--- src/rtl/reorder_buffer_pkg.sv ---
// -----------------------------------------------------------------------------
// reorder_buffer_pkg
// Shared types and constants for the reorder buffer; register_status reuses
// ROB_DEPTH / ROB_TAG_W so its reorder_addr field stays in step with the ROB.
//   rob_state_e  : FREE / PENDING / DONE per-entry state
//   rob_entry_s  : one buffer entry (state, destination, result)
//   rob_lookup_s : result of an operand lookup (ready flag + value)
//   rob_lookup() : operand lookup rule shared by both issue-stage read ports
// -----------------------------------------------------------------------------
package reorder_buffer_pkg;

   localparam int ROB_DEPTH = 16;
   localparam int ROB_TAG_W = 4;
   localparam int ROB_XLEN  = 32;

   typedef enum logic [1:0] {
      FREE    = 2'd0,
      PENDING = 2'd1,
      DONE    = 2'd2
   } rob_state_e;

   typedef struct packed {
      rob_state_e          state;
      logic [4:0]          rd_addr;
      logic                wr_en;
      logic [ROB_XLEN-1:0] value;
   } rob_entry_s;

   typedef struct packed {
      logic                ready;
      logic [ROB_XLEN-1:0] value;
   } rob_lookup_s;

   // A result on the CDB this cycle is forwarded to a still-PENDING entry, so
   // a renamed source never waits an extra cycle for the stored copy.
   function automatic rob_lookup_s rob_lookup(input rob_entry_s          entry,
                                              input logic                cdb_hit,
                                              input logic [ROB_XLEN-1:0] cdb_value);
      rob_lookup_s res;
      res = '0;
      if (cdb_hit && entry.state == PENDING) begin
         res.ready = 1'b1;
         res.value = cdb_value;
      end else if (entry.state == DONE) begin
         res.ready = 1'b1;
         res.value = entry.value;
      end
      return res;
   endfunction

endpackage

--- src/rtl/reorder_buffer.sv ---
// -----------------------------------------------------------------------------
// reorder_buffer
// Circular reorder buffer for the Tomasulo core. Allocates the tail tag at
// issue, captures results from the CDB, retires the head in program order and
// answers two operand lookups for the issue stage.
// Ports:
//   clk_i, reset_i                    clock, async active-high reset
//   issue_valid_i/_ready_o/_tag_o     allocation handshake and granted tag
//   issue_wr_en_i, issue_rd_addr_i    destination of the issuing instruction
//   cdb_valid_i/_tag_i/_value_i       result broadcast
//   rd_tag{1,2}_i, rd_ready{1,2}_o,
//   rd_value{1,2}_o                   combinational operand lookups
//   commit_*_o                        combinational retire port to register_status
//   flush_i                           squash everything (mispredict)
//   count_o, empty_o, full_o          occupancy
// XLEN must equal ROB_XLEN, since entries are stored as rob_entry_s.
// -----------------------------------------------------------------------------
module reorder_buffer
   import reorder_buffer_pkg::*;
#(
   parameter int DEPTH = ROB_DEPTH,
   parameter int TAG_W = ROB_TAG_W,
   parameter int XLEN  = ROB_XLEN
) (
   input  logic             clk_i,
   input  logic             reset_i,
   input  logic             issue_valid_i,
   output logic             issue_ready_o,
   input  logic             issue_wr_en_i,
   input  logic [4:0]       issue_rd_addr_i,
   output logic [TAG_W-1:0] issue_tag_o,
   input  logic             cdb_valid_i,
   input  logic [TAG_W-1:0] cdb_tag_i,
   input  logic [XLEN-1:0]  cdb_value_i,
   input  logic [TAG_W-1:0] rd_tag1_i,
   input  logic [TAG_W-1:0] rd_tag2_i,
   output logic             rd_ready1_o,
   output logic             rd_ready2_o,
   output logic [XLEN-1:0]  rd_value1_o,
   output logic [XLEN-1:0]  rd_value2_o,
   output logic             commit_wr_en_o,
   output logic             commit_valid_o,
   output logic [4:0]       commit_wr_addr_o,
   output logic [TAG_W-1:0] commit_reorder_addr_o,
   output logic [XLEN-1:0]  commit_value_o,
   input  logic             flush_i,
   output logic [TAG_W:0]   count_o,
   output logic             empty_o,
   output logic             full_o
);

   rob_entry_s       entry_q [DEPTH];
   logic [TAG_W-1:0] head_q;
   logic [TAG_W-1:0] tail_q;
   logic [TAG_W:0]   count_q;

   rob_entry_s       head_entry;
   rob_lookup_s      lookup1;
   rob_lookup_s      lookup2;
   logic             do_issue;
   logic             do_cdb;
   logic             do_commit;

   assign empty_o       = (count_q == '0);
   assign full_o        = (count_q == (TAG_W+1)'(DEPTH));
   assign issue_ready_o = !full_o;
   assign issue_tag_o   = tail_q;
   assign count_o       = count_q;
   assign head_entry    = entry_q[head_q];

   // Full blocks issue even when the head retires this cycle: no pass-through.
   assign do_issue  = issue_valid_i && !full_o;
   assign do_cdb    = cdb_valid_i && (entry_q[cdb_tag_i].state == PENDING);
   assign do_commit = !empty_o && (head_entry.state == DONE) && !flush_i;

   always_comb begin
      // NOTE: every output gets a default first so no path leaves it unassigned,
      // which would otherwise infer a latch.
      commit_valid_o        = 1'b0;
      commit_wr_en_o        = 1'b0;
      commit_wr_addr_o      = '0;
      commit_reorder_addr_o = '0;
      commit_value_o        = '0;
      if (do_commit) begin
         commit_valid_o        = 1'b1;
         commit_wr_en_o        = head_entry.wr_en && (head_entry.rd_addr != 5'd0);
         commit_wr_addr_o      = head_entry.rd_addr;
         commit_reorder_addr_o = head_q;
         commit_value_o        = head_entry.value;
      end
   end

   assign lookup1     = rob_lookup(entry_q[rd_tag1_i], cdb_valid_i && (cdb_tag_i == rd_tag1_i),
                                   cdb_value_i);
   assign lookup2     = rob_lookup(entry_q[rd_tag2_i], cdb_valid_i && (cdb_tag_i == rd_tag2_i),
                                   cdb_value_i);
   assign rd_ready1_o = lookup1.ready;
   assign rd_value1_o = lookup1.value;
   assign rd_ready2_o = lookup2.ready;
   assign rd_value2_o = lookup2.value;

   // Issue (tail, FREE), CDB (a PENDING entry) and commit (head, DONE) always
   // target different entries, so their updates never collide.
   always_ff @(posedge clk_i or posedge reset_i) begin
      if (reset_i) begin
         // NOTE: the entry array is reset in full: state must read FREE straight
         // out of reset, and clearing the payload keeps stale data off the ports.
         for (int i = 0; i < DEPTH; i++) begin
            entry_q[i] <= '0;
         end
         head_q  <= '0;
         tail_q  <= '0;
         count_q <= '0;
      end else if (flush_i) begin
         for (int i = 0; i < DEPTH; i++) begin
            entry_q[i] <= '0;
         end
         head_q  <= '0;
         tail_q  <= '0;
         count_q <= '0;
      end else begin
         // NOTE: non-blocking assignments so every update here sees the
         // pre-edge state, exactly as the flops will.
         if (do_commit) begin
            entry_q[head_q] <= '0;
            head_q          <= head_q + TAG_W'(1);
         end
         if (do_cdb) begin
            entry_q[cdb_tag_i].state <= DONE;
            entry_q[cdb_tag_i].value <= cdb_value_i;
         end
         if (do_issue) begin
            entry_q[tail_q] <= '{state: PENDING, rd_addr: issue_rd_addr_i,
                                 wr_en: issue_wr_en_i, value: '0};
            tail_q          <= tail_q + TAG_W'(1);
         end
         case ({do_issue, do_commit})
            2'b10:   count_q <= count_q + (TAG_W+1)'(1);
            2'b01:   count_q <= count_q - (TAG_W+1)'(1);
            default: count_q <= count_q;
         endcase
      end
   end

endmodule

--- config.mk ---
export PLATFORM = asap7
export DESIGN_NAME = reorder_buffer
export DESIGN_NICKNAME = d
export VERILOG_FILES = /design/src/rtl/reorder_buffer_pkg.sv /design/src/rtl/reorder_buffer.sv
export SDC_FILE = /design/constraint.sdc
export NUM_CORES = 2
export LEC_CHECK = 0
export BUFFER_PORTS_ARGS = -buffer_cell BUFx4_ASAP7_75t_R
export CAP_MARGIN = 0
export CORE_ASPECT_RATIO = 1.2
export CORE_MARGIN = 1.5
export CORE_UTILIZATION = 45
export CORNER = TC
export DETAILED_ROUTE_END_ITERATION = 16
export GPL_TIMING_DRIVEN = 0
export SYNTH_ARGS = -nofsm -noshare
export SYNTH_HDL_FRONTEND = slang
export SYNTH_SLANG_ARGS = --single-unit
--- constraint.sdc ---
# times in ps, capacitances in fF
create_clock -name clk_i -period 2370 [get_ports clk_i]
set_input_delay 118.5 -clock clk_i [delete_from_list [all_inputs] [get_ports clk_i]]
set_output_delay 118.5 -clock clk_i [all_outputs]
set_load 2 [all_outputs]
==> flow_metrics.tcl <==
set metrics [dict create \
    ys_seq_area_frac 0.326 \
    clock_power_share 0.493 \
    start_kind "register" \
    htree_levels 2 \
    stdcell_count 7623 \
    netSwitchingPower_w 0.000236 \
    hold_viol 0 \
    rsz0062_at_grt "no" \
    drive_above_1_share 0.334 \
    io_pins 176 \
    worst_hold_slack_ps 45.6 \
    grt_pass1_wl_um 45200 \
    power_density_nw_per_um2 777 \
    gr-total-overflow 0 \
    yosysMostFrequentCell "NAND2x1" \
    syn_to_final_growth_pct 10.8 \
    yosysTopAreaCellShare 0.326 \
    worst_pin_slew_ps 129 \
    drt-pass1-iter-count 6 \
    clk_pin_slew_ps 20 \
    synthTopCellsByCount "NAND2x1, OA211x2, BUFx2" \
    die_w_um 40.5 \
    place_inst 7551 \
    synth_top_cells_by_area "DFFASRHQNx1, OA211x2, NAND2x1, BUFx2, OR3x1" \
    slew_viol_final 0 \
    start_util 0.452 \
    synth_flop_cell "DFFASRHQNx1" \
    ff2ff_path_depth 15 \
    power_frac_comb 0.229 \
    grt_pass1_vias 58000 \
    syn_area_per_cell_um2 0.120 \
    routed_wl_um 34700 \
    synth_warnings 1 \
    regToRegSetupSlack_ps 1695 \
    die_h_um 48.0 \
    core_area_um2 1680 \
    cts_buffers 40 \
    min_period_over_period 0.317 \
    max_freq_mhz 1330 \
    clk_latency_ps 95 \
    cts_max_path_buffers 3 \
    min_path_type "in -> async" \
    cts_resized 0 \
    ys_types 35 \
    synthArstFlopShare 1.00 \
    peakVddDrop_v 0.000716 \
    rows 166 \
    crit_path_max_fanout 10 \
    internal_power_w 0.000417 \
    nets 7234 \
    drv_cap 0 \
    status "finished clean" \
    grt_start_max_net_pins 55 \
    synth.largest_area_cell "DFFASRHQNx1" \
    grtUsageTotal 0.202 \
    numClockSinks 653 \
    seq_power_share 0.278 \
    crit_path_end_kind "primary output" \
    netlist_area_um2 760 \
    first_iter_violations 2602 \
    place.gp.congestion 0.720 \
    skew_ps 10.4 \
    cts_setup_buffers 0 \
    drcViolationCount 0 \
    fin_crit_ps 752 \
    p_leak_nw 733 \
    n_antenna_cell 0 \
    post_drt_via_cell_ratio 9.64 \
    setup_tns_ps 0 \
    path_class "reg -> out" \
    slew_headroom 0.598 \
    vias 73500 \
    netSwitchingFraction 0.361 \
    ant_nets 0 \
    r2r_start "head_q[0]" \
    cts_tree "built" \
    routedWlPerCell_um 4.55 \
    final_core_util 0.501 \
    portBuffers 137 \
    worstPathRequired_ps 2252 \
    finalSetupViolations 0 \
    cp.arrival_ps 634 \
    dieArea_um2 1950 \
    hpwlAfterDp_um 27500 \
    ys_ff_latch 653 \
    syn_inst 6332 \
    postCtsHoldBufs 0 \
    root_buffer "BUFx16f" \
    startpoint "head_q[1]" \
]
## registers in the layout, indices dropped and copies added, names as in the netlist
| register | cells |
|---|---|
| count_o | 5 |
| head_q | 4 |
| issue_tag_o | 4 |
| entry_q | 640 |
## final timing paths
path	to
worst max-delay path	commit_value_o[20]
worst min-delay path	entry_q[590]
worst max register to register	count_o[3]
worst min register to register	entry_q[194]
max in group asynchronous	entry_q[253]
min in group clk_i	entry_q[40]
## layout make-up
class	count	area (um2)
Fill cell	9647	837
Multi-Input combinational cell	4410	434
Sequential cell	653	248
Buffer	726	54.2
Tie cell	653	28.6
Inverter	542	23.8
Timing Repair Buffer	151	19.8
Clock buffer	54	19.3
Tap cell	416	12.1
Clock inverter	18	2.65
## logic make-up (layout without fill, tap and decap cells)
group / count (synthesis) / count (layout) / synth area share
other: 1 / 653 / 0.0000576
flip-flops: 653 / 653 / 0.326
AO/OA/AOI/OAI: 1956 / 1956 / 0.286
buffers and inverters: 1268 / 1491 / 0.103
AND/OR/NAND/NOR: 2441 / 2441 / 0.283
XOR/XNOR: 11 / 11 / 0.00232
adder cells (fa/ha/maj): 2 / 2 / 0.000537
## power by group through the flow
stage / clock, W / combinational (W) / sequential [W]
after detailed placement: 0 / 0.000143 / 0.000187
after global placement: 0 / 0.000139 / 0.000187
after floorplan: 0 / 0.000103 / 0.000186
after CTS: 0.000320 / 0.000143 / 0.000182
after global routing: 0.000330 / 0.000150 / 0.000182
final: 0.000323 / 0.000150 / 0.000182
## through the flow
stage	worst slack, ps	power, W	cell area (um2)
2_1_floorplan	423	0.000289	788
3_3_place_gp	-333	0.000326	814
3_5_place_dp	1704	0.000330	820
4_1_cts	1620	0.000645	842
5_1_grt	1612	0.000662	842
6_report	1618	0.000654	842
## placed cells by master (no fill, tap or decap), types with 3 or more instances in the layout
cell type / Yosys / layout
BUFx6f: 13 / 13
XNOR2x2: 3 / 3
AOI211x1: 7 / 7
INVx3: 0 / 5
AND4x1: 14 / 14
DFFASRHQNx1: 653 / 653
XOR2x2: 8 / 8
NAND2x1: 1033 / 1033
BUFx8: 0 / 6
BUFx4: 0 / 137
BUFx10: 0 / 3
INVx4: 0 / 5
BUFx16f: 0 / 8
OR4x1: 10 / 10
NOR2x1: 161 / 161
AOI21x1: 234 / 234
BUFx24: 0 / 47
AO22x1: 13 / 13
BUFx2: 697 / 701
BUFx3: 14 / 14
AO21x1: 261 / 261
AO32x1: 320 / 320
AND3x1: 302 / 302
OR3x1: 571 / 571
OR5x1: 3 / 3
OR2x2: 11 / 11
TIEHIx1: 1 / 653
OA21x2: 257 / 257
INVx1: 541 / 540
AND5x1: 9 / 9
INVx6: 0 / 3
OA211x2: 858 / 858
AND2x2: 320 / 320
NOR3x1: 4 / 4
## worst max-delay path, stage by stage (launching register included)
cell,delay [ps]
DFFASRHQNx1,68
BUFx4f,36
BUFx3,34
BUFx2,45
BUFx2,52
BUFx2,66
BUFx2,59
AO21x1,36
AO21x1,21
OA211x2,36
OA21x2,34
BUFx4,31
## per-layer routing
metal / GRT usage / wire (um)
M2: 0.400 / 9780
M3: 0.419 / 16900
M4: 0.0895 / 5670
M5: 0.0754 / 2140
M6: 0.00299 / 147
M7: 0.00385 / 81
Power figures use the tool's default switching activity.
